The PDK used here is ASAP7 with modified .lib files: the timing, capacitance and power values were changed, while the .lef, .gds and wire RC files are unchanged. All results below are for the modified .lib, and differ from what the original PDK gives.

[src/rtl/sd_spi_pkg.sv]
// Shared types and constants for the SD-card SPI master PHY.
package sd_spi_pkg;

    localparam int unsigned CMD_W_DEF      = 48;
    localparam int unsigned RSP_W_DEF      = 80;
    localparam int unsigned PWRUP_CLKS_DEF = 80;
    localparam int unsigned CNT_W          = 8;

    localparam logic [1:0] DivH1 = 2'b00;
    localparam logic [1:0] DivH2 = 2'b01;
    localparam logic [1:0] DivH4 = 2'b10;
    localparam logic [1:0] DivH8 = 2'b11;

    typedef enum logic [2:0] {
        StIdle,
        StPwrup,
        StTx,
        StRx,
        StDone
    } spi_state_e;

    // Terminal count of the half-period counter: H-1 where H = 2^div.
    function automatic logic [2:0] half_period_last(input logic [1:0] div);
        case (div)
            DivH1:   return 3'd0;
            DivH2:   return 3'd1;
            DivH4:   return 3'd3;
            DivH8:   return 3'd7;
            default: return 3'd7;
        endcase
    endfunction

endpackage

[src/rtl/sd_spi_if.sv]
// Controller-side request/response bundle of the SD SPI master PHY.
interface sd_spi_if
    import sd_spi_pkg::*;
#(
    parameter int unsigned CMD_W = CMD_W_DEF,
    parameter int unsigned RSP_W = RSP_W_DEF
) ();

    logic             spi_soft_rst_i;
    logic             spi_start_i;
    logic             spi_fbo_i;
    logic [1:0]       clock_divider_i;
    logic [CMD_W-1:0] instruction_sd_i;
    logic [RSP_W-1:0] spi_data_o;
    logic             spi_done_o;
    logic             spi_busy_o;

    modport master (
        input  spi_soft_rst_i,
        input  spi_start_i,
        input  spi_fbo_i,
        input  clock_divider_i,
        input  instruction_sd_i,
        output spi_data_o,
        output spi_done_o,
        output spi_busy_o
    );

    modport slave (
        output spi_soft_rst_i,
        output spi_start_i,
        output spi_fbo_i,
        output clock_divider_i,
        output instruction_sd_i,
        input  spi_data_o,
        input  spi_done_o,
        input  spi_busy_o
    );

endinterface

[src/rtl/sd_spi_clkgen.sv]
// SCK generator: half-period counter with one-cycle rise/fall strobes that
// coincide with the clk edge on which SCK changes.
module sd_spi_clkgen
    import sd_spi_pkg::*;
(
    input  logic       clk_i,
    input  logic       rst_ni,
    input  logic       en_i,
    input  logic       abort_i,
    input  logic [1:0] div_i,
    output logic       sck_o,
    output logic       rise_o,
    output logic       fall_o
);

    logic [2:0] cnt_q, cnt_d;
    logic       sck_q, sck_d;
    logic       last;
    logic       run;

    assign run  = en_i && !abort_i;
    assign last = (cnt_q == half_period_last(div_i));

    always_comb begin
        cnt_d = cnt_q;
        sck_d = sck_q;
        if (!run) begin
            cnt_d = 3'd0;
            sck_d = 1'b0;
        end else if (last) begin
            cnt_d = 3'd0;
            sck_d = !sck_q;
        end else begin
            cnt_d = cnt_q + 3'd1;
        end
    end

    always_ff @(posedge clk_i or negedge rst_ni) begin
        if (!rst_ni) begin
            cnt_q <= 3'd0;
            sck_q <= 1'b0;
        end else begin
            cnt_q <= cnt_d;
            sck_q <= sck_d;
        end
    end

    assign sck_o  = sck_q;
    assign rise_o = run && last && !sck_q;
    assign fall_o = run && last && sck_q;

endmodule

[src/rtl/sd_spi_master.sv]
// SD-card SPI master PHY: shifts out a command frame, captures a response window.
// Optional power-up dummy clocks are enabled with `define SD_SPI_POWERUP_CLKS_EN.
module sd_spi_master
    import sd_spi_pkg::*;
#(
    parameter int unsigned CMD_W = CMD_W_DEF,
    parameter int unsigned RSP_W = RSP_W_DEF
) (
    input  logic     spi_clk_i,
    input  logic     spi_rst_i,
    sd_spi_if.master ctrl_io,
    output logic     sd_sck_o,
    output logic     sd_cs_n_o,
    output logic     sd_mosi_o,
    input  logic     sd_miso_i
);

    spi_state_e       state_q, state_d;
    logic [CNT_W-1:0] bit_cnt_q, bit_cnt_d;
    logic [CMD_W-1:0] tx_sr_q, tx_sr_d;
    logic [RSP_W-1:0] rx_sr_q, rx_sr_d;
    logic [RSP_W-1:0] data_q, data_d;
    logic [1:0]       div_q, div_d;
    logic             mosi_q, mosi_d;
    logic             armed_q, armed_d;
    logic [CMD_W-1:0] cmd_rev;
    logic             accept, busy, need_pwrup;
    logic             sck_rise, sck_fall;

    always_comb begin
        for (int i = 0; i < CMD_W; i++) begin
            cmd_rev[i] = ctrl_io.instruction_sd_i[CMD_W-1-i];
        end
    end

    assign busy   = state_q inside {StPwrup, StTx, StRx};
    assign accept = (state_q == StIdle) && ctrl_io.spi_start_i && armed_q;

`ifdef SD_SPI_POWERUP_CLKS_EN
    logic pwrup_done_q;

    // Survives soft reset so the dummy clocks run once per hard reset.
    always_ff @(posedge spi_clk_i or negedge spi_rst_i) begin
        if (!spi_rst_i) begin
            pwrup_done_q <= 1'b0;
        end else if (state_q == StPwrup && state_d == StTx) begin
            pwrup_done_q <= 1'b1;
        end
    end

    assign need_pwrup = !pwrup_done_q;
`else
    assign need_pwrup = 1'b0;
`endif

    always_comb begin
        state_d   = state_q;
        bit_cnt_d = bit_cnt_q;
        tx_sr_d   = tx_sr_q;
        rx_sr_d   = rx_sr_q;
        data_d    = data_q;
        div_d     = div_q;
        mosi_d    = mosi_q;
        armed_d   = armed_q | !ctrl_io.spi_start_i;
        if (!ctrl_io.spi_soft_rst_i) begin
            state_d   = StIdle;
            bit_cnt_d = '0;
            mosi_d    = 1'b1;
            armed_d   = 1'b0;
        end else begin
            case (state_q)
                StIdle: begin
                    if (accept) begin
                        armed_d   = 1'b0;
                        div_d     = ctrl_io.clock_divider_i;
                        // Bit order is folded into the shift register once here.
                        tx_sr_d   = ctrl_io.spi_fbo_i ? ctrl_io.instruction_sd_i : cmd_rev;
                        bit_cnt_d = '0;
                        if (need_pwrup) begin
                            state_d = StPwrup;
                        end else begin
                            state_d = StTx;
                            mosi_d  = tx_sr_d[CMD_W-1];
                        end
                    end
                end
`ifdef SD_SPI_POWERUP_CLKS_EN
                StPwrup: begin
                    if (sck_fall) begin
                        if (bit_cnt_q == CNT_W'(PWRUP_CLKS_DEF - 1)) begin
                            state_d   = StTx;
                            bit_cnt_d = '0;
                            mosi_d    = tx_sr_q[CMD_W-1];
                        end else begin
                            bit_cnt_d = bit_cnt_q + CNT_W'(1);
                        end
                    end
                end
`endif
                StTx: begin
                    if (sck_fall) begin
                        if (bit_cnt_q == CNT_W'(CMD_W - 1)) begin
                            state_d   = StRx;
                            bit_cnt_d = '0;
                            mosi_d    = 1'b1;
                        end else begin
                            bit_cnt_d = bit_cnt_q + CNT_W'(1);
                            tx_sr_d   = tx_sr_q << 1;
                            mosi_d    = tx_sr_d[CMD_W-1];
                        end
                    end
                end
                StRx: begin
                    if (sck_rise) begin
                        rx_sr_d = {rx_sr_q[RSP_W-2:0], sd_miso_i};
                    end
                    if (sck_fall) begin
                        if (bit_cnt_q == CNT_W'(RSP_W - 1)) begin
                            state_d   = StDone;
                            bit_cnt_d = '0;
                            data_d    = rx_sr_q;
                        end else begin
                            bit_cnt_d = bit_cnt_q + CNT_W'(1);
                        end
                    end
                end
                StDone:  state_d = StIdle;
                default: state_d = StIdle;
            endcase
        end
    end

    always_ff @(posedge spi_clk_i or negedge spi_rst_i) begin
        if (!spi_rst_i) begin
            state_q   <= StIdle;
            bit_cnt_q <= '0;
            tx_sr_q   <= '0;
            rx_sr_q   <= '0;
            data_q    <= '0;
            div_q     <= DivH1;
            mosi_q    <= 1'b1;
            armed_q   <= 1'b1;
        end else begin
            state_q   <= state_d;
            bit_cnt_q <= bit_cnt_d;
            tx_sr_q   <= tx_sr_d;
            rx_sr_q   <= rx_sr_d;
            data_q    <= data_d;
            div_q     <= div_d;
            mosi_q    <= mosi_d;
            armed_q   <= armed_d;
        end
    end

    sd_spi_clkgen u_clkgen (
        .clk_i   (spi_clk_i),
        .rst_ni  (spi_rst_i),
        .en_i    (busy),
        .abort_i (!ctrl_io.spi_soft_rst_i),
        .div_i   (div_q),
        .sck_o   (sd_sck_o),
        .rise_o  (sck_rise),
        .fall_o  (sck_fall)
    );

    assign ctrl_io.spi_data_o = data_q;
    assign ctrl_io.spi_done_o = (state_q == StDone);
    assign ctrl_io.spi_busy_o = busy;
    assign sd_cs_n_o          = !(state_q inside {StTx, StRx});
    assign sd_mosi_o          = mosi_q;

endmodule

[src/flat_wrapper.sv]
// flat-port wrapper written by rule: the top's interface ports become plain ports
module sd_spi_master_flat import sd_spi_pkg::*;
#(
    parameter int unsigned CMD_W = CMD_W_DEF,
    parameter int unsigned RSP_W = RSP_W_DEF
)
  (spi_clk_i, spi_rst_i, sd_sck_o, sd_cs_n_o, sd_mosi_o, sd_miso_i, ctrl_io_spi_soft_rst_i, ctrl_io_spi_start_i, ctrl_io_spi_fbo_i, ctrl_io_clock_divider_i, ctrl_io_instruction_sd_i, ctrl_io_spi_data_o, ctrl_io_spi_done_o, ctrl_io_spi_busy_o);
  sd_spi_if #(.CMD_W(CMD_W), .RSP_W(RSP_W)) ctrl_io_i ();
  input  logic spi_clk_i;
  input  logic spi_rst_i;
  output logic sd_sck_o;
  output logic sd_cs_n_o;
  output logic sd_mosi_o;
  input  logic sd_miso_i;
  input wire logic [$bits(ctrl_io_i.spi_soft_rst_i)-1:0] ctrl_io_spi_soft_rst_i;
  input wire logic [$bits(ctrl_io_i.spi_start_i)-1:0] ctrl_io_spi_start_i;
  input wire logic [$bits(ctrl_io_i.spi_fbo_i)-1:0] ctrl_io_spi_fbo_i;
  input wire logic [$bits(ctrl_io_i.clock_divider_i)-1:0] ctrl_io_clock_divider_i;
  input wire logic [$bits(ctrl_io_i.instruction_sd_i)-1:0] ctrl_io_instruction_sd_i;
  output wire logic [$bits(ctrl_io_i.spi_data_o)-1:0] ctrl_io_spi_data_o;
  output wire logic [$bits(ctrl_io_i.spi_done_o)-1:0] ctrl_io_spi_done_o;
  output wire logic [$bits(ctrl_io_i.spi_busy_o)-1:0] ctrl_io_spi_busy_o;
  assign ctrl_io_i.spi_soft_rst_i = ctrl_io_spi_soft_rst_i;
  assign ctrl_io_i.spi_start_i = ctrl_io_spi_start_i;
  assign ctrl_io_i.spi_fbo_i = ctrl_io_spi_fbo_i;
  assign ctrl_io_i.clock_divider_i = ctrl_io_clock_divider_i;
  assign ctrl_io_i.instruction_sd_i = ctrl_io_instruction_sd_i;
  assign ctrl_io_spi_data_o = ctrl_io_i.spi_data_o;
  assign ctrl_io_spi_done_o = ctrl_io_i.spi_done_o;
  assign ctrl_io_spi_busy_o = ctrl_io_i.spi_busy_o;
  sd_spi_master #(.CMD_W(CMD_W), .RSP_W(RSP_W)) u_core (.spi_clk_i(spi_clk_i), .spi_rst_i(spi_rst_i), .ctrl_io(ctrl_io_i), .sd_sck_o(sd_sck_o), .sd_cs_n_o(sd_cs_n_o), .sd_mosi_o(sd_mosi_o), .sd_miso_i(sd_miso_i));
endmodule
[config.mk]
export PLATFORM = asap7
export DESIGN_NAME = sd_spi_master_flat
export DESIGN_NICKNAME = d
export VERILOG_FILES = /design/src/rtl/sd_spi_pkg.sv /design/src/rtl/sd_spi_if.sv /design/src/rtl/sd_spi_clkgen.sv /design/src/rtl/sd_spi_master.sv /design/src/flat_wrapper.sv
export SDC_FILE = /design/constraint.sdc
export NUM_CORES = 1
export LEC_CHECK = 0
export BUFFER_PORTS_ARGS = -buffer_cell BUFx4_ASAP7_75t_R
export CAP_MARGIN = 20
export CORE_MARGIN = 1
export CORE_UTILIZATION = 30
export CORNER = WC
export CTS_CLUSTER_SIZE = 25
export DETAILED_ROUTE_END_ITERATION = 10
export PLACE_DENSITY_LB_ADDON = 0.2
export SKIP_LAST_GASP = 1
export SLEW_MARGIN = 15
export SYNTH_ARGS = -nofsm -noshare
export SYNTH_HDL_FRONTEND = slang
export SYNTH_HIERARCHICAL = 1
export SYNTH_MINIMUM_KEEP_SIZE = 0
export SYNTH_SLANG_ARGS = --single-unit
export TNS_END_PERCENT = 50
export WC_NLDM_LIB_FILES = /design/modified/asap7sc7p5t_AO_RVT_SS_nldm_211120.lib /design/modified/asap7sc7p5t_INVBUF_RVT_SS_nldm_220122.lib /design/modified/asap7sc7p5t_OA_RVT_SS_nldm_211120.lib /design/modified/asap7sc7p5t_SIMPLE_RVT_SS_nldm_211120.lib /design/modified/asap7sc7p5t_SEQ_RVT_SS_nldm_220123.lib
[constraint.sdc]
# times in ps, capacitances in fF
create_clock -name spi_clk_i -period 1090 [get_ports spi_clk_i]
set_input_delay 109 -clock spi_clk_i [delete_from_list [all_inputs] [get_ports spi_clk_i]]
set_output_delay 109 -clock spi_clk_i [all_outputs]
set_load 1 [all_outputs]
[asap7_excerpts/config.mk]
# From asap7/config.mk (excerpt)
# A value set with ?= is a default, which the design's own settings replace.
export DONT_USE_CELLS          = *x1p*_ASAP7* *xp*_ASAP7*
export DONT_USE_CELLS          += SDF* ICG*
export IO_PLACER_H             ?= M4
export IO_PLACER_V             ?= M5
export MIN_ROUTING_LAYER       ?= M2
export MIN_CLK_ROUTING_LAYER   ?= M4
export MAX_ROUTING_LAYER       ?= M7
[asap7_excerpts/tech.lef]
# From asap7/lef/asap7_tech_1x_201209.lef (excerpt)
LAYER M2
  TYPE ROUTING ;
  DIRECTION HORIZONTAL ;
  WIDTH 0.018 ;
  PITCH 0.045 0.036 ;
END M2
LAYER M3
  TYPE ROUTING ;
  DIRECTION VERTICAL ;
  PITCH 0.036 ;
  WIDTH 0.018 ;
END M3
LAYER M4
  TYPE ROUTING ;
  DIRECTION HORIZONTAL ;
  PITCH 0.048 ;
  WIDTH 0.024 ;
END M4
LAYER M5
  TYPE ROUTING ;
  DIRECTION VERTICAL ;
  PITCH 0.048 ;
  WIDTH 0.024 ;
END M5
LAYER M6
  TYPE ROUTING ;
  DIRECTION HORIZONTAL ;
  PITCH 0.064 ;
  WIDTH 0.032 ;
END M6
LAYER M7
  TYPE ROUTING ;
  DIRECTION VERTICAL ;
  PITCH 0.064 ;
  WIDTH 0.032 ;
  TYPE ROUTING ;
  DIRECTION VERTICAL ;
END M7
# From asap7/lef/asap7sc7p5t_28_R_1x_220121a.lef (excerpt)
SITE asap7sc7p5t
  CLASS CORE ;
  SIZE 0.054 BY 0.270 ;
END asap7sc7p5t
[asap7_excerpts/setRC.tcl]
# From asap7/setRC.tcl (excerpt)
# Resistance in kohm and capacitance in fF, per um of wire. Final timing uses extracted values instead.
set_layer_rc -layer M2 -resistance 4.62311E-02 -capacitance 1.84542E-01
set_layer_rc -layer M3 -resistance 3.63251E-02 -capacitance 1.53955E-01
set_layer_rc -layer M4 -resistance 2.03083E-02 -capacitance 1.89434E-01
set_layer_rc -layer M5 -resistance 1.93005E-02 -capacitance 1.71593E-01
set_layer_rc -layer M6 -resistance 1.18619E-02 -capacitance 1.76146E-01
set_layer_rc -layer M7 -resistance 1.25311E-02 -capacitance 1.47030E-01
set_wire_rc -signal -resistance 3.23151E-02 -capacitance 1.73323E-01
set_wire_rc -clock -resistance 5.13971E-02 -capacitance 1.44549E-01
[asap7_excerpts/modified/cells.lib]
/* modified .lib (not the original values) */
/* Excerpt of the modified library that the flow read. Cells: for some kinds of gate, the type with
   the most instances after synthesis of run 1. It also covers part of the worst setup path after
   layout of run 1. Delay tables are given for some arcs of that path, cut to the rows and columns
   near its slews and loads. Where several tables fit an arc's edges, the slowest sets its delay;
   tables that set no delay on this path are left out. The other tables are samples, cut to their
   first index points. All files have the units and conditions of the first. Everything else is left
   out. */
/* /design/modified/asap7sc7p5t_AO_RVT_SS_nldm_211120.lib (modified) */
library (asap7sc7p5t_AO_RVT_SS_nldm_211120) {
  delay_model : table_lookup;
  capacitive_load_unit (1,ff);
  leakage_power_unit : "1pW";
  time_unit : "1ps";
  voltage_unit : "1V";
  nom_voltage : 0.63;
  lu_table_template (delay_template_7x7_x1) {
    variable_1 : input_net_transition;
    variable_2 : total_output_net_capacitance;
  }
  cell (AO21x1_ASAP7_75t_R) {
    area : 0.08748;
    leakage_power () {
      value : 1053.08;
    }
    pin (Y) {
      direction : output;
      function : "(A1 * A2) + (B)";
      timing () {
        related_pin : "A1";
        timing_sense : positive_unate;
        timing_type : combinational;
        cell_rise (delay_template_7x7_x1) {
          index_1 ("5, 10, 20");
          index_2 ("0.72, 1.44");
          values ( \
            "20.3602, 24.6927", \
            "21.4021, 25.7372", \
            "23.4173, 27.7241" \
          );
        }
      }
    }
    pin (A1) {
      direction : input;
      capacitance : 0.488781;
    }
    pin (A2) {
      direction : input;
      capacitance : 0.501839;
    }
    pin (B) {
      direction : input;
      capacitance : 0.502684;
    }
  }
}
/* /design/modified/asap7sc7p5t_INVBUF_RVT_SS_nldm_220122.lib (modified) */
library (asap7sc7p5t_INVBUF_RVT_SS_nldm_211120) {
  lu_table_template (delay_template_7x7_x1) {
    variable_1 : input_net_transition;
    variable_2 : total_output_net_capacitance;
  }
  power_lut_template (power_template_7x7_x1) {
    variable_1 : input_transition_time;
    variable_2 : total_output_net_capacitance;
  }
  cell (BUFx2_ASAP7_75t_R) {
    area : 0.0729;
    leakage_power () {
      value : 1338.99;
    }
    pin (Y) {
      direction : output;
      function : "A";
      internal_power () {
        related_pin : "A";
        rise_power (power_template_7x7_x1) {
          index_1 ("5, 10");
          index_2 ("1.44, 2.88, 5.76");
          values ( \
            "0.147889, 0.154625, 0.159896", \
            "0.145844, 0.152355, 0.157682" \
          );
        }
      }
    }
    pin (A) {
      direction : input;
      capacitance : 0.35455;
    }
  }
  cell (BUFx6f_ASAP7_75t_R) {
    area : 0.1458;
    pin (Y) {
      direction : output;
      function : "A";
      timing () {
        related_pin : "A";
        timing_sense : positive_unate;
        timing_type : combinational;
        cell_rise (delay_template_7x7_x1) {
          index_1 ("160, 320");
          index_2 ("11.52, 23.04, 46.08");
          values ( \
            "61.7165, 73.6058, 96.8251", \
            "79.0148, 91.0494, 114.081" \
          );
        }
      }
    }
    pin (A) {
      direction : input;
      capacitance : 0.783468;
    }
  }
  cell (INVx1_ASAP7_75t_R) {
    area : 0.04374;
    leakage_power () {
      value : 480.867;
    }
    pin (Y) {
      direction : output;
      function : "!A";
    }
    pin (A) {
      direction : input;
      capacitance : 0.393561;
    }
  }
  cell (INVx2_ASAP7_75t_R) {
    area : 0.05832;
    pin (Y) {
      direction : output;
      function : "!A";
      timing () {
        related_pin : "A";
        timing_sense : negative_unate;
        timing_type : combinational;
        cell_fall (delay_template_7x7_x1) {
          index_1 ("40, 80");
          index_2 ("1.44, 2.88");
          values ( \
            "19.6504, 26.2575", \
            "26.5266, 35.9155" \
          );
        }
      }
    }
    pin (A) {
      direction : input;
      capacitance : 0.754365;
    }
  }
}
/* /design/modified/asap7sc7p5t_OA_RVT_SS_nldm_211120.lib (modified) */
library (asap7sc7p5t_OA_RVT_SS_nldm_211120) {
  lu_table_template (delay_template_7x7_x1) {
    variable_1 : input_net_transition;
    variable_2 : total_output_net_capacitance;
  }
  cell (OA21x2_ASAP7_75t_R) {
    area : 0.10206;
    leakage_power () {
      value : 1672.11;
    }
    pin (Y) {
      direction : output;
      function : "(A1 * B) + (A2 * B)";
      timing () {
        related_pin : "B";
        timing_sense : positive_unate;
        timing_type : combinational;
        when : "(A1 * !A2)";
        cell_fall (delay_template_7x7_x1) {
          index_1 ("40, 80");
          index_2 ("1.44, 2.88");
          values ( \
            "39.1842, 43.9445", \
            "49.905, 54.9528" \
          );
        }
      }
    }
    pin (A1) {
      direction : input;
      capacitance : 0.353973;
    }
    pin (A2) {
      direction : input;
      capacitance : 0.374618;
    }
    pin (B) {
      direction : input;
      capacitance : 0.36681;
    }
  }
}
/* /design/modified/asap7sc7p5t_SIMPLE_RVT_SS_nldm_211120.lib (modified) */
library (asap7sc7p5t_SIMPLE_RVT_SS_nldm_211120) {
  lu_table_template (delay_template_7x7_x1) {
    variable_1 : input_net_transition;
    variable_2 : total_output_net_capacitance;
  }
  power_lut_template (power_template_7x7_x1) {
    variable_1 : input_transition_time;
    variable_2 : total_output_net_capacitance;
  }
  cell (AND3x1_ASAP7_75t_R) {
    area : 0.08748;
    leakage_power () {
      value : 889.602;
    }
    pin (Y) {
      direction : output;
      function : "(A * B * C)";
    }
    pin (A) {
      direction : input;
      capacitance : 0.384068;
    }
    pin (B) {
      direction : input;
      capacitance : 0.357793;
    }
    pin (C) {
      direction : input;
      capacitance : 0.35724;
    }
  }
  cell (AND5x1_ASAP7_75t_R) {
    area : 0.11664;
    pin (Y) {
      direction : output;
      function : "(A * B * C * D * E)";
      timing () {
        related_pin : "C";
        timing_sense : positive_unate;
        timing_type : combinational;
        cell_rise (delay_template_7x7_x1) {
          index_1 ("40, 80, 160");
          index_2 ("5.76, 11.52, 23.04");
          values ( \
            "98.7199, 137.242, 212.638", \
            "106.232, 144.756, 220.181", \
            "118.575, 157.632, 233.171" \
          );
        }
      }
    }
    pin (A) {
      direction : input;
      capacitance : 0.336717;
    }
    pin (B) {
      direction : input;
      capacitance : 0.30316;
    }
    pin (C) {
      direction : input;
      capacitance : 0.302233;
    }
    pin (D) {
      direction : input;
      capacitance : 0.302032;
    }
    pin (E) {
      direction : input;
      capacitance : 0.328646;
    }
  }
  cell (NAND2x1_ASAP7_75t_R) {
    area : 0.08748;
    leakage_power () {
      value : 673.134;
    }
    pin (Y) {
      direction : output;
      function : "(!A) + (!B)";
      internal_power () {
        related_pin : "B";
        rise_power (power_template_7x7_x1) {
          index_1 ("5, 10");
          index_2 ("0.72, 1.44, 2.88");
          values ( \
            "0.173414, 0.178838, 0.182784", \
            "0.166292, 0.173084, 0.177788" \
          );
        }
      }
    }
    pin (A) {
      direction : input;
      capacitance : 0.758417;
    }
    pin (B) {
      direction : input;
      capacitance : 0.758044;
    }
  }
  cell (NAND2x2_ASAP7_75t_R) {
    area : 0.1458;
    pin (Y) {
      direction : output;
      function : "(!A) + (!B)";
      timing () {
        related_pin : "A";
        timing_sense : negative_unate;
        timing_type : combinational;
        cell_rise (delay_template_7x7_x1) {
          index_1 ("20, 40, 80");
          index_2 ("1.44, 2.88");
          values ( \
            "31.8484, 39.4106", \
            "42.5189, 51.2385", \
            "57.1262, 69.1318" \
          );
        }
      }
    }
    pin (A) {
      direction : input;
      capacitance : 1.4688;
    }
    pin (B) {
      direction : input;
      capacitance : 1.56698;
    }
  }
  cell (NOR2x1_ASAP7_75t_R) {
    area : 0.08748;
    leakage_power () {
      value : 879.144;
    }
    pin (Y) {
      direction : output;
      function : "(!A * !B)";
      timing () {
        related_pin : "A";
        timing_sense : negative_unate;
        timing_type : combinational;
        cell_rise (delay_template_7x7_x1) {
          index_1 ("5, 10, 20");
          index_2 ("0.72, 1.44");
          values ( \
            "21.7537, 29.0079", \
            "24.2998, 31.6078", \
            "28.7074, 36.07" \
          );
        }
      }
    }
    pin (A) {
      direction : input;
      capacitance : 0.705154;
    }
    pin (B) {
      direction : input;
      capacitance : 0.716741;
    }
  }
  cell (OR3x1_ASAP7_75t_R) {
    area : 0.08748;
    leakage_power () {
      value : 697.009;
    }
    pin (Y) {
      direction : output;
      function : "(A) + (B) + (C)";
    }
    pin (A) {
      direction : input;
      capacitance : 0.543687;
    }
    pin (B) {
      direction : input;
      capacitance : 0.505794;
    }
    pin (C) {
      direction : input;
      capacitance : 0.50631;
    }
  }
  cell (OR5x1_ASAP7_75t_R) {
    area : 0.11664;
    pin (Y) {
      direction : output;
      function : "(A) + (B) + (C) + (D) + (E)";
      timing () {
        related_pin : "E";
        timing_sense : positive_unate;
        timing_type : combinational;
        cell_fall (delay_template_7x7_x1) {
          index_1 ("10, 20, 40");
          index_2 ("0.72, 1.44");
          values ( \
            "114.165, 125.444", \
            "117.204, 128.464", \
            "122.107, 133.36" \
          );
        }
      }
    }
    pin (A) {
      direction : input;
      capacitance : 0.478227;
    }
    pin (B) {
      direction : input;
      capacitance : 0.430392;
    }
    pin (C) {
      direction : input;
      capacitance : 0.428862;
    }
    pin (D) {
      direction : input;
      capacitance : 0.430129;
    }
    pin (E) {
      direction : input;
      capacitance : 0.466953;
    }
  }
  cell (TIEHIx1_ASAP7_75t_R) {
    area : 0.04374;
    leakage_power () {
      value : 0.936672;
    }
    pin (H) {
      direction : output;
      function : "1";
    }
  }
  cell (XOR2x2_ASAP7_75t_R) {
    area : 0.16038;
    leakage_power () {
      value : 1645.77;
    }
    pin (Y) {
      direction : output;
      function : "(A * !B) + (!A * B)";
      timing () {
        related_pin : "A";
        timing_sense : positive_unate;
        timing_type : combinational;
        when : "!B";
        cell_rise (delay_template_7x7_x1) {
          index_1 ("5, 10, 20");
          index_2 ("1.44, 2.88, 5.76");
          values ( \
            "49.8908, 59.1123, 75.0009", \
            "52.0907, 61.2925, 77.1699", \
            "55.8803, 65.0818, 80.9336" \
          );
        }
      }
    }
    pin (A) {
      direction : input;
      capacitance : 0.643914;
    }
    pin (B) {
      direction : input;
      capacitance : 0.684879;
    }
  }
}
/* /design/modified/asap7sc7p5t_SEQ_RVT_SS_nldm_220123.lib (modified) */
library (asap7sc7p5t_SEQ_RVT_SS_nldm_220123) {
  lu_table_template (delay_template_7x7) {
    variable_1 : input_net_transition;
    variable_2 : total_output_net_capacitance;
  }
  power_lut_template (passive_power_template_7x1) {
    variable_1 : input_transition_time;
  }
  cell (DFFASRHQNx1_ASAP7_75t_R) {
    area : 0.37908;
    leakage_power () {
      value : 2402.63;
    }
    pin (QN) {
      direction : output;
      function : "IQN";
      timing () {
        related_pin : "CLK";
        timing_sense : non_unate;
        timing_type : rising_edge;
        cell_rise (delay_template_7x7) {
          index_1 ("5, 10, 20, 40");
          index_2 ("1.44, 2.88, 5.76");
          values ( \
            "90.2253, 104.786, 128.886", \
            "92.2305, 106.787, 130.886", \
            "96.2547, 110.813, 134.913", \
            "103.73, 118.286, 142.394" \
          );
        }
      }
    }
    pin (CLK) {
      direction : input;
      capacitance : 0.399263;
      internal_power () {
        when : "(!D * !RESETN * !SETN * !QN)";
        rise_power (passive_power_template_7x1) {
          index_1 ("5, 10");
          values ( \
            "0.265335, 0.26337" \
          );
        }
      }
    }
    pin (D) {
      direction : input;
      capacitance : 0.485586;
    }
    pin (RESETN) {
      direction : input;
      capacitance : 0.647703;
    }
    pin (SETN) {
      direction : input;
      capacitance : 0.944297;
    }
    ff (IQN,IQNN) {
      clear : "!SETN";
      clocked_on : "CLK";
      next_state : "!D";
      preset : "!RESETN";
    }
  }
}
(results with the modified .lib)
==> The excerpt's cells in the synthesized netlist of run 1 <==
{ "synth_cells_by_type": {"columns": ["cell", "count", "total_area_um2"], "rows": [
  ["DFFASRHQNx1", 226, 85.672],
  ["BUFx2", 153, 11.154],
  ["NAND2x1", 136, 11.897],
  ["INVx1", 125, 5.468],
  ["AO21x1", 114, 9.973],
  ["AND3x1", 89, 7.786],
  ["OA21x2", 82, 8.369],
  ["NOR2x1", 12, 1.050],
  ["OR3x1", 7, 0.612],
  ["BUFx6f", 4, 0.583],
  ["NAND2x2", 2, 0.292],
  ["AND5x1", 2, 0.233],
  ["INVx2", 2, 0.117],
  ["TIEHIx1", 2, 0.087],
  ["XOR2x2", 1, 0.160],
  ["OR5x1", 1, 0.117],
  ["other types (12)", 234, 26.842],
  ["all cells", 1192, 170.411]
]} }

==> Slew, load and delay along the final worst setup path of run 1 <==
With extracted wires. A load is pins plus wire; the timer also models wire resistance, so a delay can differ from the table's value at that load.
{ "layout_launch": {"path_kind": "register to register", "launch_clk_at_ps": 105.9} }
{ "layout_arcs": {"columns": ["cell", "pins", "edge_in_out", "input_wire_delay_ps", "input_slew_ps", "fanout", "load_fF", "cell_delay_ps"], "rows": [
  ["DFFASRHQNx1", "CLK -> QN", "rise -> rise", 0.0, 15.7, 5, 3.42, 113.4],
  ["INVx2", "A -> Y", "rise -> fall", 0.2, 76.4, 3, 1.74, 27.7],
  ["OR5x1", "E -> Y", "fall -> fall", 0.1, 30.1, 2, 0.96, 123.5],
  ["OA21x2", "B -> Y", "fall -> fall", 0.1, 45.1, 3, 2.42, 43.7],
  ["NAND2x2", "A -> Y", "fall -> rise", 0.3, 25.5, 3, 1.37, 34.4],
  ["AND3x1", "B -> Y", "rise -> rise", 0.1, 35.8, 4, 2.83, 57.7],
  ["AND5x1", "C -> Y", "rise -> rise", 0.6, 51.0, 15, 11.47, 136.9],
  ["BUFx6f", "A -> Y", "rise -> rise", 5.1, 187.2, 68, 45.21, 88.3],
  ["OA21x2", "A2 -> Y", "rise -> rise", 21.9, 135.7, 1, 0.64, 59.5]
]} }
{ "layout_path_end": {"arrival_ps": 819.5, "t_required_ps": 1158.1, "setup_slack_ps": 338.6} }

(results with the modified .lib)
==> results.toml, run 1 <==
[status]
status = "completed"

[die]
die-area_um2 = 667
num_io_pins = 141
rows = 87
coreArea_um2 = 558
die_w_um = 25.8
start_util = 0.305
die_y_um = 25.8

[final_layout]
drive_gt1_frac = 0.237
fin_nets = 1473
syn_to_final_growth_pct = 14.8
design_area_um2 = 196
diodes = 0

[clocking]
clk_latency_ps = 108
ctsResizeCount = 0
tritoncts = "built"
tritoncts.num_buffers = 19
clkSinkCount = 226
cts-htree-levels = 1
cts_max_path_buffers = 3
postCtsSetupBuffers = 0
holdBufCountCts = 0
cts_root_buf = "BUFx8"
clk_pin_slew_ps = 17

[placed_design]
post_dp_cell_area_um2 = 188
dp_hpwl_mm = 2.06
io_buffers = 140
gp_congestion = 0.528

[timing]
setup_viol = 0
slew_headroom = 0.293
drv_slew = 0
tns_ps = 0
worst_slew_pin_slew_ps = 226
max_freq_mhz = 1330
fin_crit_sh = 0.689
min_period_ps = 751
rsz0062_at_grt = "no"
finalHoldViolCount = 0
fin_skew_ps = 9.55

[detailed_routing]
drtAntennaViolNets = 0
via_per_inst = 6.79
drc_errors = 0
drt_iter0_markers = 256
drt_first_pass_iters = 3
wl_mm = 3.31
routedWlPerCell_um = 2.06
dr_total_vias = 10900

[grt]
grt_pass1_wl_mm = 5.27
grt_usage = 0.0593
grt_overflow = 0
grt_pass1_vias = 9913
grt_max_degree = 84

[critical_path]
path_max_fanout = 68
critical_path_class = "flip-flop to flip-flop"
path_common_cell = "OA21x2"
cp_cell_sequence = "INVx2 > OR5x1 > OA21x2 > NAND2x2 > AND3x1 > AND5x1 > BUFx6f > OA21x2"
slowest_stage = "AND5x1"
worstSetupEndpointType = "flip-flop"
start_kind = "flip-flop"
worstPathArrival_ps = 820
cp_data_required_time_ps = 1158
cpPeakStageDelay_ps = 137

[yosys]
yosys_warnings = 34
synthesis.area_um2 = 170
ys_ff_latch = 226
ys_seq_area_frac = 0.503
ys.flop_type = "DFFASRHQNx1"
avgSynthCellArea_um2 = 0.143
netlist_instances = 1192
synth_cell_types = 28
synthArstFlopShare = 1.00

[power_and_ir_drop]
power.density_nw_per_um2 = 2660
p_leak_nw = 1420
seqPwrFrac = 0.449
pwr-share-comb = 0.206
intPower_mw = 0.394
peakVddDrop_mv = 1.04
switchingPower_mw = 0.125
p_clk_frac = 0.344
p_sw_frac = 0.240

[flow_run]
drv_cap = 0

[hold_path]
hold_path_class = "input port to async pin"
cell families after synthesis:
family / share of synthesized area
other: 0.000513
and+or+nand+nor: 0.143
DFF: 0.503
buffers and inverters: 0.115
AOI/OAI and AO/OA: 0.237
xor gates and xnor gates: 0.000941
power groups by stage:
stage	clock network, mW	logic (mW)	registers, mW
after floorplan	0	0.0949	0.234
after global placement	0	0.106	0.237
after detailed placement	0	0.107	0.236
after CTS	0.184	0.107	0.234
after global routing	0.190	0.114	0.235
final	0.179	0.107	0.234
worst max-delay path: cells and delay by family (launching register included):
kind / cells / cell delay [ps]
and+or+nand+nor: 4 / 352
DFF: 1 / 113
buffers and inverters: 2 / 116
AOI/OAI and AO/OA: 2 / 103
registers in the layout, indices dropped and copies added (netlist names):
name                       count
u_core/rx_sr_q                80
u_core/sd_mosi_o               1
u_core/u_clkgen/sck_o          1
u_core/div_q                   2
u_core/u_clkgen/cnt_q          3
u_core/ctrl_io.spi_data_o     80
u_core/armed_q                 1
u_core/bit_cnt_q               8
u_core/tx_sr_q                47
u_core/state_q                 3
final cells by class:
type                       instances  area, um^2
fill                            2663         362
sequential                       226        85.7
multi-input combinational        662        65.1
timing repair buffer             155        16.5
tie                              226        9.89
clock buffer                      24        6.68
inverter                         127        5.60
tap                              174        5.07
clock inverter                    10        1.11
cells in the mapped netlist (4+ instances only):
| cell type | count | share of area |
|---|---|---|
| AO21x1 | 114 | 0.059 |
| DFFASRHQNx1 | 226 | 0.50 |
| AOI21x1 | 85 | 0.058 |
| NAND2x1 | 136 | 0.070 |
| OR3x1 | 7 | 0.0036 |
| AO32x1 | 8 | 0.0055 |
| AND2x2 | 17 | 0.0087 |
| INVx1 | 125 | 0.032 |
| BUFx2 | 153 | 0.065 |
| BUFx12f | 4 | 0.0062 |
| OAI21x1 | 48 | 0.033 |
| OA211x2 | 46 | 0.031 |
| NOR2x1 | 12 | 0.0062 |
| AND4x1 | 4 | 0.0024 |
| OA21x2 | 82 | 0.049 |
| AND3x1 | 89 | 0.046 |
| BUFx6f | 4 | 0.0034 |
| BUFx3 | 14 | 0.0072 |
metrics by stage:
stage | setup WS [ps] | hold WS, ps | std cells | util | power [mW]
finish | 339 | 20.5 | 1604 | 0.351 | 0.520
detailed placement | 348 | 85.5 | 1568 | 0.336 | 0.344
CTS | 343 | 14.7 | 1602 | 0.350 | 0.525
floorplan | 468 | 62.7 | 1416 | - | 0.329
global route | 308 | 14.0 | 1604 | 0.351 | 0.539
global placement | 358 | 83.5 | 1568 | 0.336 | 0.343
placed cells by master, fill, tap and decap left out, types with 5 or more instances in the layout:
master,count
DFFASRHQNx1,226
TIEHIx1,226
BUFx4,139
NAND2x1,136
INVx1,129
AO21x1,113
AND3x1,89
AOI21x1,85
OA21x2,82
OAI21x1,48
OA211x2,46
AND2x2,17
BUFx16f,16
BUFx6f,15
NOR2x1,12
AO32x1,8
OR3x1,7
BUFx10,5
path summary, 6_finish.rpt:
kind | startpoint | to | slack (ps) | cells past startpoint
max reg2reg | u_core/u_clkgen/cnt_q[1] | u_core/ctrl_io.spi_data_o[76] | 339 | 8
min reg2reg | u_core/div_q[1] | u_core/div_q[1] | 83 | 1
max in group asynchronous | spi_rst_i | u_core/armed_q | 861 | 2
min in group spi_clk_i | ctrl_io_spi_start_i | u_core/armed_q | 20 | 2
max | u_core/u_clkgen/cnt_q[1] | u_core/ctrl_io.spi_data_o[76] | 339 | 8
min | spi_rst_i | u_core/ctrl_io.spi_data_o[45] | 20 | 1
routing by layer:
| layer | vias to the layer above | wire, um | track usage |
|---|---|---|---|
| M1 | 4076 | - | - |
| M5 | 0 | 91 | 0.0115 |
| M4 | 90 | 215 | 0.0157 |
| M2 | 6260 | 1410 | 0.147 |
| M7 | - | 0 | 0 |
| M6 | 0 | 0 | 0 |
| M3 | 461 | 1580 | 0.116 |
No activity file was read; power rests on OpenSTA's default activity.
==> run 2: changes to the inputs <==
--- a/config.mk
+++ b/config.mk
@@ -5,6 +5,7 @@
 export SDC_FILE = /design/constraint.sdc
 export NUM_CORES = 1
 export LEC_CHECK = 0
+export ABC_AREA = 1
 export BUFFER_PORTS_ARGS = -buffer_cell BUFx4_ASAP7_75t_R
 export CAP_MARGIN = 20
 export CORE_MARGIN = 1
==> constraint.sdc (replaced) <==
# times in ps, capacitances in fF
create_clock -name spi_clk_i -period 639 [get_ports spi_clk_i]
set_input_delay 63.9 -clock spi_clk_i [delete_from_list [all_inputs] [get_ports spi_clk_i]]
set_output_delay 63.9 -clock spi_clk_i [all_outputs]
set_load 1 [all_outputs]
(results with the modified .lib)
==> results.toml, run 2 <==
[status]
status = "completed"

[detailed_routing]
dr_total_vias = 10600
drc_errors = 0
routedWlPerCell_um = 1.80
dr_wl_m3_mm = 1.45
wl_m4_um = 225
wl_mm = 3.13
via_per_inst = 6.10
wl_m2_mm = 1.36
drt_iter0_markers = 292
drt_first_pass_iters = 3
drtAntennaViolNets = 0

[timing]
finalHoldViolCount = 0
min_period_ps = 574
fin_skew_ps = 7.75
max_freq_mhz = 1740
fin_crit_sh = 0.899
fin_ws_ps = 64.6
tns_ps = 0
drv_slew = 0
worst_slew_pin_slew_ps = 130
hold_ws_ps = 15.1
setup_viol = 0
rsz0062_at_grt = "no"
slew_headroom = 0.595

[die]
coreArea_um2 = 554
rows = 87
num_io_pins = 141
die_w_um = 25.6
die_y_um = 25.6
start_util = 0.303
die-area_um2 = 658

[yosys]
avgSynthCellArea_um2 = 0.139
synthesis.area_um2 = 168
ys_top_cells_by_area = "DFFASRHQNx1 (51%), AO21x1 (10%), NOR2x1 (8.7%)"
yosysMostFrequentCell = "DFFASRHQNx1"
synth_top_area_frac = 0.511
synth_cell_types = 31
netlist_instances = 1210
synth_top_area_cell = "DFFASRHQNx1"
ys.flop_type = "DFFASRHQNx1"
ys_ff_latch = 226
synthArstFlopShare = 1.00
synth_common_cells = "DFFASRHQNx1 (226), INVx1 (197), AO21x1 (194), NOR2x1 (167), AND2x2 (154)"
ys_seq_area_frac = 0.511
yosys_warnings = 34

[clocking]
cts-htree-levels = 1
cts_root_buf = "BUFx8"
clk_latency_ps = 105
cts_max_path_buffers = 3
tritoncts = "built"
clk_pin_slew_ps = 18
clkSinkCount = 226
tritoncts.num_buffers = 19

[final_layout]
final_cell_mix = "DFFASRHQNx1 (226), TIEHIx1 (226), INVx1 (194), AO21x1 (194), NOR2x1 (167)"
design_area_um2 = 203
syn_to_final_growth_pct = 21.0
layout.cells.non_filler = 1737
fin_nets = 1607
diodes = 0
drive_gt1_frac = 0.253
utilization = 0.366
fillers = 2708

[critical_path]
worstSetupEndpointType = "flip-flop"
path_common_cell = "AND3x1"
cpPeakStageDelay_ps = 100
cp_cell_sequence = "INVx1 > XOR2x1 > OAI21x1 > AOI21x1 > AND3x1 > AND3x1 > AND2x2 > BUFx6f > NOR2x1 > AO21x1"
critical_path_class = "flip-flop to flip-flop"
path_delay_family = "simple AND/OR/NAND/NOR gates"
path_max_fanout = 43
cp_data_required_time_ps = 733
crit_buf_inv = 2
start_kind = "flip-flop"
worstPathArrival_ps = 668
slowest_stage = "DFFASRHQNx1"

[power_and_ir_drop]
peakVddDrop_mv = 1.66
power.density_nw_per_um2 = 6960
power_mw = 1.41
p_leak_nw = 1370

[grt]
grt_pass1_vias = 9982
grt_max_degree = 54
grt_pass1_wl_mm = 5.05
grt_overflow = 0
grt_usage = 0.0580

[placed_design]
post_dp_cell_area_um2 = 194
io_buffers = 140
placed_cells = 1697
pre_cts_slack_ps = 71.6
gp_congestion = 0.528
dp_hpwl_mm = 2.15

[flow_run]
drv_cap = 0

[hold_path]
hold_path_class = "input port to async pin"
[run 2: worst min-delay path, cell delays in order]
cell	delay, ps
BUFx2	17
BUFx2	20
BUFx2	21
BUFx8	33
[run 2: area by class of cell]
class / count / area, um^2 / area share
inverters: 201 / 8.94 / 0.0440
repair buffers: 170 / 18.3 / 0.0901
multi-input cells: 707 / 67.0 / 0.330
flip-flops and latches: 226 / 85.7 / 0.422
tie cells: 226 / 9.89 / 0.0487
well taps: 174 / 5.07 / 0.0250
clock buffers: 24 / 6.68 / 0.0329
clock inverters: 9 / 1.49 / 0.00732
[run 2: repair_timing]
item                      in CTS  in global routing
hold endpoints to repair      43                  0
setup buffers                  0                  0
hold buffers                   7                  0
[run 2: cells by family after synthesis]
logic type             share of synthesized area
AND/OR/NAND/NOR                            0.185
XOR/XNOR                                 0.00487
buffers and inverters                     0.0894
AO/OA/AOI/OAI                              0.210
flip-flops                                 0.511
other                                   0.000521
[run 2: worst paths after layout]
kind	from	end	slack (ps)	cells after the start
setup / recovery	u_core/div_q[1]	u_core/ctrl_io.spi_data_o[48]	65	10
hold / removal	spi_rst_i	u_core/armed_q	15	4
setup reg to reg	u_core/div_q[1]	u_core/ctrl_io.spi_data_o[48]	65	10
hold reg to reg	u_core/tx_sr_q[27]	u_core/tx_sr_q[27]	81	1
max in group asynchronous	spi_rst_i	u_core/sd_mosi_o	498	5
min in group spi_clk_i	ctrl_io_clock_divider_i[0]	u_core/div_q[0]	17	3
[run 2: where the power goes]
part / total, mW / switching, mW / internal [mW] / leakage (nW)
registers: 0.640 / 0.0575 / 0.582 / 371
logic: 0.463 / 0.205 / 0.257 / 890
clock network: 0.310 / 0.115 / 0.194 / 113
total: 1.41 / 0.378 / 1.03 / 1370
[run 2: layer usage]
metal / vias to the layer above / part of all wire / GRT usage
M7: - / 0 / 0
M6: 0 / 0 / 0
M3: 345 / 0.47 / 0.114
M2: 5974 / 0.44 / 0.141
M1: 4197 / - / -
M5: 0 / 0.027 / 0.0119
M4: 87 / 0.072 / 0.0168
==> run 3: changes to the inputs <==
--- a/config.mk
+++ b/config.mk
@@ -13,7 +13,7 @@
 export CORNER = WC
 export CTS_CLUSTER_SIZE = 25
 export DETAILED_ROUTE_END_ITERATION = 10
-export PLACE_DENSITY_LB_ADDON = 0.2
+export PLACE_DENSITY_LB_ADDON = 0.25
 export SKIP_LAST_GASP = 1
 export SLEW_MARGIN = 15
 export SYNTH_ARGS = -nofsm -noshare
(results with the modified .lib)
==> results.toml, run 3 (same netlist as run 2, synthesis figures left out) <==
[placed_design]
io_buffers = 140
dp_hpwl_mm = 2.13
gp_congestion = 0.524
placed_cells = 1697

[clocking]
cts_root_buf = "BUFx8"
tritoncts = "built"
tritoncts.num_buffers = 18
clk_latency_ps = 104
cts_max_path_buffers = 3
clkSinkCount = 226
cts-htree-levels = 1
clk_pin_slew_ps = 18

[timing]
tns_ps = 0
fin_skew_ps = 8.87
max_freq_mhz = 1720
worst_slew_pin_slew_ps = 165
min_period_ps = 582
slew_headroom = 0.486
rsz0062_at_grt = "no"
hold_ws_ps = 11.7
finalHoldViolCount = 0
drv_slew = 0
fin_crit_sh = 0.911
setup_viol = 0

[die]
rows = 87
start_util = 0.303
die_w_um = 25.6
die-area_um2 = 658
num_io_pins = 141
die_y_um = 25.6
coreArea_um2 = 554

[grt]
grt_pass1_vias = 10100
grt_pass1_wl_mm = 5.09
grt_usage = 0.0578
grt_overflow = 0
grt_max_degree = 71

[detailed_routing]
drt_first_pass_iters = 2
routedWlPerCell_um = 1.80
drtAntennaViolNets = 0
via_per_inst = 6.23
drc_errors = 0
drt_iter0_markers = 270
wl_mm = 3.12
dr_total_vias = 10800

[critical_path]
slowest_stage = "DFFASRHQNx1"
path_common_cell = "AND3x1"
path_delay_family = "simple AND/OR/NAND/NOR gates"
critical_path_class = "flip-flop to flip-flop"
start_kind = "flip-flop"
worstSetupEndpointType = "flip-flop"
crit_buf_inv = 2
cp_cell_sequence = "INVx1 > XOR2x1 > OAI21x1 > AOI21x1 > AND3x1 > AND3x1 > AND2x2 > BUFx6f > NOR2x1 > AO21x1"
path_max_fanout = 68
cpPeakStageDelay_ps = 101
cp_data_required_time_ps = 732
worstPathArrival_ps = 676

[final_layout]
final_cell_mix = "DFFASRHQNx1 (226), TIEHIx1 (226), INVx1 (195)"
fin_nets = 1606
diodes = 0
syn_to_final_growth_pct = 20.8
drive_gt1_frac = 0.250
layout.cells.non_filler = 1731

[power_and_ir_drop]
peakVddDrop_mv = 1.93
pwr-share-comb = 0.326
power_mw = 1.43
power.density_nw_per_um2 = 7050
p_sw_frac = 0.261
p_leak_nw = 1380
switchingPower_mw = 0.373
intPower_mw = 1.05
p_clk_frac = 0.226
seqPwrFrac = 0.448

[hold_path]
hold_path_class = "input port to async pin"

[flow_run]
drv_cap = 0

[status]
status = "completed"
==> run 3: cell type report <==
| class | instances | area (um^2) |
|---|---|---|
| clock inverter | 2 | 0.117 |
| inverter | 201 | 8.94 |
| fill | 2678 | 352 |
| multi-input combinational | 707 | 67.0 |
| tie | 226 | 9.89 |
| timing repair buffer | 170 | 18.3 |
| sequential | 226 | 85.7 |
| tap | 174 | 5.07 |
| clock buffer | 25 | 7.58 |
==> run 3: final timing paths <==
check / end / slack, ps / cells past startpoint / start
min in group spi_clk_i: u_core/div_q[1] / 17 / 3 / ctrl_io_clock_divider_i[1]
min reg2reg: u_core/tx_sr_q[20] / 81 / 1 / u_core/tx_sr_q[20]
min: u_core/sd_mosi_o / 12 / 4 / spi_rst_i
max reg2reg: u_core/ctrl_io.spi_data_o[18] / 57 / 10 / u_core/div_q[1]
max in group asynchronous: u_core/rx_sr_q[39] / 511 / 5 / spi_rst_i
max: u_core/ctrl_io.spi_data_o[18] / 57 / 10 / u_core/div_q[1]
==> run 3: timing repair <==
action | in CTS | in global routing
hold buffers | 7 | 0
setup buffers | 0 | 0
hold endpoints to repair | 52 | 0
==> run 3: routing by layer <==
| layer | vias to the layer above | global-route usage | routed length, um |
|---|---|---|---|
| M7 | - | 0 | 0 |
| M6 | 0 | 0 | 0 |
| M5 | 0 | 0.0116 | 81 |
| M4 | 87 | 0.0147 | 215 |
| M3 | 401 | 0.111 | 1450 |
| M2 | 6101 | 0.147 | 1380 |
| M1 | 4190 | - | - |
==> run 3: metrics by stage <==
stage	cell area [um^2]	util	setup WS (ps)
global placement	194	0.351	79.1
CTS	203	0.366	58.7
floorplan	178	-	88.9
detailed placement	194	0.351	71.4
global route	203	0.366	23.5
finish	203	0.366	56.7
==> run 3: power groups by stage <==
stage	Combinational [mW]	Sequential (mW)	Clock, mW
detailed placement	0.467	0.646	0
floorplan	0.409	0.638	0
finish	0.466	0.640	0.323
global placement	0.463	0.646	0
global route	0.497	0.647	0.340
CTS	0.470	0.641	0.329
==> run 3: worst register-to-register path, delay by kind of cell (launching register included) <==
family | cells | stage delay [ps]
AO/OA/AOI/OAI | 3 | 89
XOR/XNOR | 1 | 70
buffers and inverters | 2 | 108
flip-flops | 1 | 101
AND/OR/NAND/NOR | 4 | 203
